`src/rtl/dmem_arbiter.sv`:
```
// Two-port round-robin arbiter in front of a single-ported data memory.
// Each access runs IDLE (grant) -> ACCESS (memory strobe) -> RESP (done, load capture).
module dmem_arbiter #(
    parameter int ADDR_W = 32,
    parameter int DATA_W = 32
) (
    input  logic              clk,
    input  logic              rst,
    input  logic              req0,
    input  logic              req1,
    input  logic              we0,
    input  logic              we1,
    input  logic [ADDR_W-1:0] addr0,
    input  logic [ADDR_W-1:0] addr1,
    input  logic [DATA_W-1:0] wdata0,
    input  logic [DATA_W-1:0] wdata1,
    output logic              gnt0,
    output logic              gnt1,
    output logic              done0,
    output logic              done1,
    output logic [DATA_W-1:0] rdata0,
    output logic [DATA_W-1:0] rdata1,
    output logic              busy,
    output logic [ADDR_W-1:0] mem_addr,
    output logic [DATA_W-1:0] mem_wdata,
    output logic              mem_wr_en,
    output logic              mem_rd_en,
    input  logic [DATA_W-1:0] mem_rdata
);

    typedef enum logic [1:0] {IDLE, ACCESS, RESP} state_t;

    typedef struct packed {
        logic              port;
        logic              we;
        logic [ADDR_W-1:0] addr;
        logic [DATA_W-1:0] wdata;
    } txn_t;

    state_t            state_q, state_d;
    txn_t              txn_q, txn_d;
    logic              last_q, last_d;
    logic [DATA_W-1:0] rdata0_q, rdata0_d, rdata1_q, rdata1_d;
    logic              win;

    always_comb begin
        state_d   = state_q;
        txn_d     = txn_q;
        last_d    = last_q;
        rdata0_d  = rdata0_q;
        rdata1_d  = rdata1_q;
        gnt0      = 1'b0;
        gnt1      = 1'b0;
        done0     = 1'b0;
        done1     = 1'b0;
        mem_wr_en = 1'b0;
        mem_rd_en = 1'b0;
        // Under contention the port that did not win last time goes first.
        win = (req0 && req1) ? ~last_q : req1;

        case (state_q)
            IDLE: begin
                if (req0 || req1) begin
                    state_d     = ACCESS;
                    last_d      = win;
                    txn_d.port  = win;
                    txn_d.we    = win ? we1 : we0;
                    txn_d.addr  = win ? addr1 : addr0;
                    txn_d.wdata = win ? wdata1 : wdata0;
                    // Gated so a held request cannot show a grant while reset is low.
                    gnt0        = rst & ~win;
                    gnt1        = rst & win;
                end
            end
            ACCESS: begin
                mem_wr_en = txn_q.we;
                mem_rd_en = ~txn_q.we;
                state_d   = RESP;
            end
            RESP: begin
                done0 = ~txn_q.port;
                done1 = txn_q.port;
                if (!txn_q.we) begin
                    if (txn_q.port) rdata1_d = mem_rdata;
                    else            rdata0_d = mem_rdata;
                end
                state_d = IDLE;
            end
            default: state_d = IDLE;
        endcase
    end

    always_ff @(posedge clk or negedge rst) begin
        if (!rst) begin
            state_q  <= IDLE;
            txn_q    <= '0;
            last_q   <= 1'b1;
            rdata0_q <= '0;
            rdata1_q <= '0;
        end else begin
            state_q  <= state_d;
            txn_q    <= txn_d;
            last_q   <= last_d;
            rdata0_q <= rdata0_d;
            rdata1_q <= rdata1_d;
        end
    end

    assign busy      = (state_q != IDLE);
    assign mem_addr  = txn_q.addr;
    assign mem_wdata = txn_q.wdata;
    assign rdata0    = rdata0_q;
    assign rdata1    = rdata1_q;

endmodule

```
`config.mk`:
```
export PLATFORM = asap7
export DESIGN_NAME = dmem_arbiter
export DESIGN_NICKNAME = d
export VERILOG_FILES = /design/src/rtl/dmem_arbiter.sv
export SDC_FILE = /design/constraint.sdc
export NUM_CORES = 1
export LEC_CHECK = 0
export ABC_AREA = 1
export BUFFER_PORTS_ARGS = -buffer_cell BUFx2_ASAP7_75t_R
export CORE_ASPECT_RATIO = 0.6
export CORE_MARGIN = 1
export CORE_UTILIZATION = 57
export CORNER = BC
export CTS_CLUSTER_SIZE = 10
export DETAILED_ROUTE_END_ITERATION = 8
export PLACE_DENSITY = 0.88
export SYNTH_ARGS = -nofsm -noshare
export SYNTH_HDL_FRONTEND = slang
export SYNTH_SLANG_ARGS = --single-unit
```
`constraint.sdc`:
```
# times in ps, capacitances in fF
create_clock -name clk -period 340 [get_ports clk]
set_input_delay 34 -clock clk [delete_from_list [all_inputs] [get_ports clk]]
set_output_delay 34 -clock clk [all_outputs]
set_load 2 [all_outputs]
```
==> After elaboration in Yosys (flattened, before gate mapping) <==
Cells that the tools add are included.
{ "word_totals": {"inputBits": 166, "register_bits": 133, "mem_bits_ro": 0, "ram_bits": 0, "out_inout_bits": 135, "elab_cells": 38, "memories": 0, "latchBits": 0} }
{ "classes": {"shift": 0, "add_sub_neg": 0, "div_mod_pow": 0, "n_mux": 14, "n_reduce_logical": 7, "multipliers": 0, "bitwise": 6, "magnitude_cmp": 0, "n_eq_ne": 3} }
{ "ops": {"columns": ["cell", "n"], "rows": [
  ["32-bit two-way mux", 2],
  ["1-bit two-way mux", 10],
  ["3-bit AND reduction", 2],
  ["1-bit inverter", 4],
  ["2-bit case mux with 2 select lines", 1],
  ["1-bit AND", 2],
  ["2-bit by 1-bit == test with 1-bit output, second input constant", 1],
  ["2-bit == test, second input constant", 1],
  ["2-bit logical NOT", 1],
  ["2-bit two-way mux", 1],
  ["2-bit inequality test, second input constant", 1],
  ["2-bit AND reduction", 1],
  ["2-bit nonzero test", 1],
  ["1-bit logical AND", 1],
  ["1-bit logical OR", 1]
]} }

==> Logic depth before layout (Yosys ltp) <==
Gate-level depths: netlist of run 1.
{ "logic_depth": {"word_depth": 6, "depth_mapped": 7, "ltp_nobuf": 5} }

==> Worst setup path before layout of run 1 <==
No wires, ideal clock.
{ "synth_timing": {"path_kind": "register to output", "from": "register last_q", "to": "output port gnt1", "arrival_ps": 149.8, "path_stages_with_launch": 6, "required_ps": 306.0, "path_slack_ps": 156.2, "path_cell_list": "DFFASRHQNx1 > INVx1 > AOI21x1 > BUFx2 > BUFx2 > AND3x1"} }
{ "synth_between": {"elab_chain_len": 5} }
{ "synth_lines": {"columns": ["item", "line_no", "text"], "rows": [
  ["start, declared", "42", "logic last_q, last_d;"],
  ["start signal, assigned", "103", "last_q <= last_d;"],
  ["1-bit inverter", "59", "win = (req0 && req1) ? ~last_q : req1;"],
  ["1-bit two-way mux", "59", null],
  ["1-bit AND", "72", "gnt1 = rst & win;"],
  ["1-bit two-way mux", "63", "if (req0 || req1) begin"],
  ["1-bit two-way mux", "61", "case (state_q)"],
  ["end, declared", "18", "output logic gnt1,"]
]} }
No other way between the ends.

==> Worst setup path after layout of run 1 <==
{ "layout_timing": {"from": "register state_q[1]", "to": "output port gnt0"} }
{ "layout_between": {"elab_chain_len": 2} }
{ "layout_lines": {"columns": ["item", "line_no", "text"], "rows": [
  ["start, declared", "40", "state_t state_q, state_d;"],
  ["start signal, assigned", "101", "state_q <= state_d;"],
  ["2-bit logical NOT", "61", null],
  ["1-bit two-way mux", "61", null],
  ["end, declared", "17", "output logic gnt0,"]
]} }
No other way between the ends.

==> impl_metrics.env, run 1 <==
export IMPL_synth_cell_types=18
export IMPL_crit_start="state_q[1]"
export IMPL_dieWidth_um=20.7
export IMPL_synth_compound_area_frac=0.255
export IMPL_place_inst=1268
export IMPL_wl_m4_um=566
export IMPL_postSynthCellCount=865
export IMPL_cts_clk_slew_worst_paths_ps=13
export IMPL_grt_pass1_wl_um=5200
export IMPL_fin_skew_ps=2.87
export IMPL_initial_core_util=0.580
export IMPL_wl_per_cell_um=2.22
export IMPL_final_setup_tns_ps=0
export IMPL_drv_cap=0
export IMPL_drt_initial_drc_count=240
export IMPL_synthFlopType="DFFASRHQNx1"
export IMPL_stdcell_area_um2=170
export IMPL_die_h_um=13.2
export IMPL_grt_pass1_vias=9944
export IMPL_vias_per_cell=6.75
export IMPL_hp_class="input pin to flop"
export IMPL_cts_made_buffers=17
export IMPL_setup_viol=0
export IMPL_cts_setup_buffers=0
export IMPL_endpoint_kind="output port"
export IMPL_worstPathMaxFanout=22
export IMPL_slew_violations=0
export IMPL_tritoncts="built"
export IMPL_synth_comb_area_leader="compound AO/OA/AOI/OAI gates"
export IMPL_dieArea_um2=275
export IMPL_cts_buffer_depth=2
export IMPL_status="finished clean"
export IMPL_worstHoldStart="mem_rdata[6]"
export IMPL_r2r_cells=6
export IMPL_ant_nets=0
export IMPL_critPathKind="flop to output port"
export IMPL_grt_use_total=0.149
export IMPL_firstDrtPassIters=4
export IMPL_diodes=0
export IMPL_synth_adder_area_share=0
export IMPL_drive_above_1_share=0.432
export IMPL_grt_max_degree=68
export IMPL_ys_ff_latch=133
export IMPL_fin_crit_sh=0.842
export IMPL_cts_root_buffer="BUFx4"
export IMPL_layout_min_cycle_time_ps=286
export IMPL_slew_headroom=0.457
export IMPL_yosysMostFrequentCell="OAI21x1"
export IMPL_synth_simple_area_share=0.194
export IMPL_cp_required_ps=306
export IMPL_synth_warnings=1
export IMPL_gr_total_overflow=0
export IMPL_avgSynthCellArea_um2=0.139
export IMPL_clk_latency_ps=61
export IMPL_io_pins=301
export IMPL_fmaxAchievable_ghz=3.49
export IMPL_yosys_top_cells_count="229 x OAI21x1, 134 x INVx1, 133 x DFFASRHQNx1"
export IMPL_rsz0062_at_grt="false"
export IMPL_ys_top_cells_by_area="DFFASRHQNx1 42%, OAI21x1 22%, NOR2x1 7.2%, BUFx2 6.4%, INVx1 4.9%"
export IMPL_htreeDepth=4
export IMPL_p_leak_nw=77.2
export IMPL_fin_nets=1672
export IMPL_r2r_start="state_q[1]"
export IMPL_arrival_ps=252
export IMPL_power_density_nw_per_um2=25300
export IMPL_ys_seq_area_frac=0.420
export IMPL_drc=0
export IMPL_vias=10800
export IMPL_routed_wl_um=3550
export IMPL_gp_congestion=0.574
export IMPL_synth_async_sr_flop_share=1.00
export IMPL_dpl_hpwl_um=2060
export IMPL_synth_area_leader_cell="DFFASRHQNx1"
export IMPL_synth_xor_area_frac=0
export IMPL_rows=41
export IMPL_wl_m2_um=1020
export IMPL_ctsResizeCount=0
export IMPL_cts_hold_buf=261
export IMPL_layoutNonFillerInstCount=1600
export IMPL_port_buffers=300
export IMPL_yosysTopAreaCellShare=0.420
export IMPL_hold_violations=0
export IMPL_synth_area_um2=120
export IMPL_dpl_cell_area_um2=142
export IMPL_synthToLayoutAreaGrowth_pct=41.2
export IMPL_start_kind="flop"
export IMPL_dr_wl_m3_um=1770
export IMPL_holdPathStages=4
export IMPL_fin_hold_ws_ps=2.30
export IMPL_worstMarginPinSlew_ps=174
export IMPL_ir_drop_mv=8.56
export IMPL_core_area_um2=207
export IMPL_cts_sinks=133
area by class of cell:
class                      count  area [µm²]
multi-input combinational    468        53.8
sequential                   133        50.4
timing repair buffer         618        46.0
fill                         771        37.3
inverter                     135        5.96
tie                          133        5.82
clock buffer                  25        4.64
tap                           82        2.39
clock inverter                 6       0.481
logic make-up after synthesis:
| family | Yosys count |
|---|---|
| compound gates | 262 |
| buf+inv | 263 |
| flops | 133 |
| other cells | 1 |
| simple gates | 206 |
through the flow:
stage | util | total power, mW | worst slack, ps
detailed placement | 0.689 | 3.34 | 120
global placement | 0.689 | 3.31 | 122
CTS | 0.805 | 4.20 | 57.4
global route | 0.820 | 4.41 | 47.8
floorplan | - | 2.95 | 156
finish | 0.820 | 4.28 | 53.8
per-layer routing:
layer | track usage | share of wire | up-vias
M1 | - | - | 3823
M2 | 0.320 | 0.29 | 5618
M3 | 0.298 | 0.50 | 1155
M4 | 0.0633 | 0.16 | 207
M5 | 0.0518 | 0.055 | 0
M6 | 0 | 0 | 0
M7 | 0.00187 | 0 | -
final timing paths:
path / slack, ps / end
worst max-delay path: 54 / gnt0
worst min-delay path: 2 / rdata1[6]
worst max register to register: 94 / mem_addr[17]
worst min register to register: 39 / last_q
max in group asynchronous: 259 / rdata0[20]
min in group asynchronous: 3 / mem_addr[12]
cells in the final DEF, fill, tap and decap left out, drive strengths merged:
master     netlist  layout
AND3             4       4
OAI21          229     229
DFFASRHQN      133     133
NOR3            34      34
NAND2           34      34
INV            135     141
BUF            128     643
NOR2           100     100
NAND3           34      34
TIEHI            1     133
AOI21           33      33
registers in the layout (all words and copies together), names as in the netlist:
register	flops
mem_addr	32
txn_q	2
mem_wdata	32
rdata1	32
last_q	1
rdata0	32
state_q	2
report_power, final:
part           switching [mW]  leakage, nW  internal [mW]
sequential              0.114         15.7           1.05
clock                   0.247         4.67          0.383
combinational            1.54         56.9          0.942
total                    1.90         77.2           2.38
critical path, cell delays in order, from the launching register on:
cell and delay, ps:
DFFASRHQNx1 65, NAND2x2 24, NOR2x2 46, AND3x1 27, BUFx2 16
Power figures use the tool's default switching activity.
==> inputs of run 2 (changes only) <==
Settings changed: CORE_UTILIZATION 57 to 48, PLACE_DENSITY 0.88 to 0.79.
Clock period 340 ps to 230 ps, I/O delays scaled along.
==> impl_metrics.env, run 2 (same netlist as run 1, synthesis figures left out) <==
export IMPL_htreeDepth=4
export IMPL_fin_skew_ps=3.41
export IMPL_slew_violations=0
export IMPL_reg2reg_to="mem_wdata[2]"
export IMPL_hp_class="input pin to flop"
export IMPL_place_inst=1294
export IMPL_cts_made_buffers=17
export IMPL_timing_final_ws_setup_ps=5.10
export IMPL_synthToLayoutAreaGrowth_pct=54.3
export IMPL_cts_buffer_depth=2
export IMPL_firstDrtPassIters=4
export IMPL_worstPathMaxFanout=10
export IMPL_endpoint_kind="output port"
export IMPL_fmaxAchievable_ghz=4.45
export IMPL_cp_required_ps=207
export IMPL_arrival_ps=202
export IMPL_combPwrFrac=0.603
export IMPL_swShare=0.438
export IMPL_fillerInstances=981
export IMPL_vias_per_cell=6.52
export IMPL_drc=0
export IMPL_clk_latency_ps=62
export IMPL_crit_start="last_q"
export IMPL_cts_clk_slew_worst_paths_ps=11
export IMPL_pwr_share_seq=0.260
export IMPL_diodes=0
export IMPL_fin_crit_sh=0.978
export IMPL_cts_sinks=133
export IMPL_core_area_um2=247
export IMPL_r2r_slack_ps=20
export IMPL_layout_min_cycle_time_ps=225
export IMPL_ir_drop_mv=13.9
export IMPL_crit_end="gnt0"
export IMPL_dpl_cell_area_um2=145
export IMPL_rows=45
export IMPL_cts_root_buffer="BUFx4"
export IMPL_critPathKind="flop to output port"
export IMPL_port_buffers=300
export IMPL_p_switching_mw=2.89
export IMPL_dr_wl_m3_um=1940
export IMPL_drt_initial_drc_count=167
export IMPL_dpl_hpwl_um=2180
export IMPL_hold_violations=0
export IMPL_layoutNonFillerInstCount=1798
export IMPL_stdcell_area_um2=185
export IMPL_fin_nets=1863
export IMPL_grt_use_total=0.129
export IMPL_grt_pass1_wl_um=5200
export IMPL_die_h_um=14.2
export IMPL_dieWidth_um=22.4
export IMPL_grt_max_degree=67
export IMPL_fin_hold_ws_ps=1.29
export IMPL_status="finished clean"
export IMPL_final_setup_tns_ps=0
export IMPL_r2r_start="state_q[0]"
export IMPL_drv_cap=0
export IMPL_drive_above_1_share=0.495
export IMPL_wl_m2_um=1180
export IMPL_power_density_nw_per_um2=35600
export IMPL_pre_cts_ws_ps=44.6
export IMPL_gp_congestion=0.570
export IMPL_worstMarginPinSlew_ps=126
export IMPL_final_cell_mix="744 x BUFx2, 229 x OAI21x1, 133 x DFFASRHQNx1, 133 x TIEHIx1, 132 x INVx1"
export IMPL_slew_headroom=0.608
export IMPL_wl_m4_um=562
export IMPL_io_pins=301
export IMPL_wl_per_cell_um=2.15
export IMPL_vias=11700
export IMPL_gr_total_overflow=0
export IMPL_routed_wl_um=3870
export IMPL_start_kind="flop"
export IMPL_grt_pass1_vias=10200
export IMPL_ant_nets=0
export IMPL_mostFrequentLayoutCell="BUFx2"
export IMPL_internal_power_mw=3.71
export IMPL_dieArea_um2=319
export IMPL_clkPwrFrac=0.137
export IMPL_p_leak_nw=88.3
export IMPL_tritoncts="built"
export IMPL_setup_viol=0
export IMPL_initial_core_util=0.485
export IMPL_r2r_cells=8
==> run 2: critical path, cell delays in order, from the launching register on <==
cell,delay (ps)
DFFASRHQNx1,46
INVx1,11
AOI21x1,13
INVx3,20
AND3x1,27
BUFx2,18
==> run 2: cell type report <==
class / count / area (µm²) / share of cell area
Timing Repair Buffer: 809 / 61.6 / 0.333
Multi-Input combinational cell: 468 / 53.8 / 0.291
Tie cell: 133 / 5.82 / 0.0314
Sequential cell: 133 / 50.4 / 0.272
Clock inverter: 7 / 0.554 / 0.00299
Inverter: 135 / 5.98 / 0.0323
Tap cell: 90 / 2.62 / 0.0142
Clock buffer: 23 / 4.37 / 0.0236
==> run 2: worst min path at each step <==
stage / end / from / cells after the start
after floorplan: last_q / rst / 0
after global placement: mem_addr[13] / rst / 1
after detailed placement: mem_addr[13] / rst / 1
after CTS: rdata0[30] / mem_rdata[30] / 3
after global routing: rdata0[19] / mem_rdata[19] / 5
final: mem_addr[31] / addr0[31] / 5
==> run 2: what timing repair did <==
item / 4_1_cts / 5_1_grt
setup buffers: 6 / 19
endpoints found under the hold margin: 146 / 125
resized for setup: 5 / 7
endpoints found under the setup margin: 4 / 4
pin swaps: 1 / 1
hold buffers: 267 / 180
gates cloned: 0 / 2
==> run 2: metrics by stage <==
stage | power [mW] | utilization
floorplan | 4.37 | -
global placement | 4.98 | 0.585
detailed placement | 5.02 | 0.585
CTS | 6.34 | 0.687
global route | 6.80 | 0.749
finish | 6.60 | 0.749
==> run 2: power by group through the flow <==
stage | Clock [mW] | Combinational (mW) | Sequential, mW
after floorplan | 0 | 2.66 | 1.70
after global placement | 0 | 3.25 | 1.73
after detailed placement | 0 | 3.28 | 1.74
after CTS | 0.905 | 3.72 | 1.71
after global routing | 0.934 | 4.14 | 1.73
final | 0.903 | 3.98 | 1.72
==> run 2: per-layer routing <==
layer	part of all wire	vias up	GRT usage
M5	0.048	2	0.0346
M4	0.15	224	0.0569
M6	0	0	0
M7	0	-	0
M1	-	4204	-
M3	0.50	1120	0.256
M2	0.30	6178	0.284
==> inputs of run 3 (changes only) <==
Settings changed: BUFFER_PORTS_ARGS -buffer_cell BUFx2_ASAP7_75t_R to -buffer_cell BUFx4_ASAP7_75t_R.
==> impl_metrics.env, run 3 (same netlist as run 1, synthesis figures left out) <==
export IMPL_status="finished clean"
export IMPL_fin_skew_ps=3.41
export IMPL_crit_slowest_cell="DFFASRHQNx1"
export IMPL_cts_root_buffer="BUFx4"
export IMPL_port_buffers=300
export IMPL_vias_per_cell=6.52
export IMPL_worstMarginPinSlew_ps=172
export IMPL_grt_max_degree=66
export IMPL_ir_drop_mv=13.9
export IMPL_fin_nets=1724
export IMPL_cp_required_ps=207
export IMPL_ant_nets=0
export IMPL_final_cell_mix="330 x BUFx2, 300 x BUFx4, 229 x OAI21x1"
export IMPL_vias=10800
export IMPL_synthToLayoutAreaGrowth_pct=53.2
export IMPL_drive_above_1_share=0.451
export IMPL_die_h_um=14.2
export IMPL_cts_made_buffers=17
export IMPL_r2r_slack_ps=24
export IMPL_r2r_start="state_q[1]"
export IMPL_worstPathMaxFanout=27
export IMPL_dpl_hpwl_um=2230
export IMPL_fin_crit_sh=0.995
export IMPL_seq_area_um2=50.4
export IMPL_critPathKind="flop to output port"
export IMPL_worstPathCellList="BUFx10 > AND3x1 > BUFx4f"
export IMPL_hp_class="input pin to asynchronous set/reset pin"
export IMPL_tritoncts="built"
export IMPL_slew_headroom=0.463
export IMPL_multi_input_area_um2=54.0
export IMPL_htreeDepth=4
export IMPL_drv_cap=0
export IMPL_firstDrtPassIters=3
export IMPL_cts_buffer_depth=2
export IMPL_fmaxAchievable_ghz=4.37
export IMPL_dieArea_um2=319
export IMPL_fillerInstances=1041
export IMPL_start_kind="flop"
export IMPL_cts_clk_slew_worst_paths_ps=13
export IMPL_layout_min_cycle_time_ps=229
export IMPL_gr_total_overflow=0
export IMPL_r2r_cells=6
export IMPL_arrival_ps=206
export IMPL_critical_path_max_stage_delay_ps=55
export IMPL_rows=45
export IMPL_grt_use_total=0.126
export IMPL_io_pins=301
export IMPL_hold_violations=0
export IMPL_diodes=0
export IMPL_worst_path_buf_inv=2
export IMPL_slew_violations=0
export IMPL_cts_sinks=133
export IMPL_drc=0
export IMPL_endpoint_kind="output port"
export IMPL_wl_per_cell_um=2.10
export IMPL_mostFrequentLayoutCell="BUFx2"
export IMPL_final_setup_tns_ps=0
export IMPL_grt_pass1_wl_um=5110
export IMPL_clk_latency_ps=62
export IMPL_initial_core_util=0.485
export IMPL_setup_viol=0
export IMPL_rsz0062_at_grt="true"
export IMPL_gp_congestion=0.552
export IMPL_finalCoreUtilization=0.743
export IMPL_routed_wl_um=3480
export IMPL_drt_initial_drc_count=159
export IMPL_grt_pass1_vias=10200
export IMPL_p_leak_nw=91.3
export IMPL_reg2reg_to="mem_wdata[4]"
export IMPL_core_area_um2=247
export IMPL_power_density_nw_per_um2=37000
export IMPL_critical_path_top_delay_family="flip-flops"
export IMPL_dieWidth_um=22.4
## run 3: cell types whose count changed in the layout (fill, tap and decap cells not counted), moves of 3 or more
cell	change
BUFx6f	+3
BUFx3	-24
BUFx2	-414
BUFx4	+298
INVx3	-5
BUFx12	+5
## run 3: per-stage QoR
step	cells	hold slack, ps	setup WS (ps)	area, µm²	total power, mW
global placement	1296	31.8	47.8	154	5.34
floorplan	997	-2.79	57.2	126	4.37
finish	1658	0.294	1.20	184	6.79
CTS	1594	-9.81	0.866	179	6.72
detailed placement	1296	32.8	45.2	154	5.38
global route	1658	0.275	-1.42	184	7.02
## run 3: report_power, final
group	leakage [nW]	internal, mW	switching (mW)
combinational	70.8	1.83	2.29
sequential	15.7	1.56	0.149
clock	4.88	0.618	0.343
total	91.3	4.01	2.79
## run 3: worst register-to-register path, delay by kind of cell, from the launching register on
family / cells / stage delay, ps
buffers and inverters: 3 / 102
flip-flops: 1 / 48
AND/OR/NAND/NOR: 1 / 18
AO/OA/AOI/OAI: 2 / 24
## run 3: worst max path at each step
stage	startpoint	endpoint	slack [ps]	depth (start not counted)
2_1_floorplan	last_q	gnt1	57	5
3_3_place_gp	state_q[1]	mem_addr[8]	48	5
3_5_place_dp	state_q[1]	mem_addr[8]	45	5
4_1_cts	txn_q[64]	mem_wr_en	0.9	3
5_1_grt	txn_q[64]	mem_rd_en	-1	3
6_report	txn_q[64]	mem_rd_en	1	3
## run 3: repair_timing
item,in CTS,in global routing
setup endpoints to repair,5,5
setup buffers,3,3
hold buffers,266,60
resized for setup,5,6
pin swaps,1,3
gates cloned,0,1
endpoints found under the hold margin,153,60
## run 3: cell type report
| type | count | share of cell area |
|---|---|---|
| sequential | 133 | 0.274 |
| inverter | 135 | 0.0325 |
| multi-input combinational | 468 | 0.294 |
| tap | 90 | 0.0143 |
| timing repair buffer | 670 | 0.325 |
| tie | 133 | 0.0316 |
| clock buffer | 28 | 0.0282 |
| clock inverter | 1 | 0.000397 |
## run 3: layer usage
layer  track usage  wire [µm]  vias up
M7               0          0        -
M6               0          0        0
M5          0.0357        180        2
M4          0.0600        494      206
M3           0.246       1680      882
M2           0.276       1120     5792
M1               -          -     3924
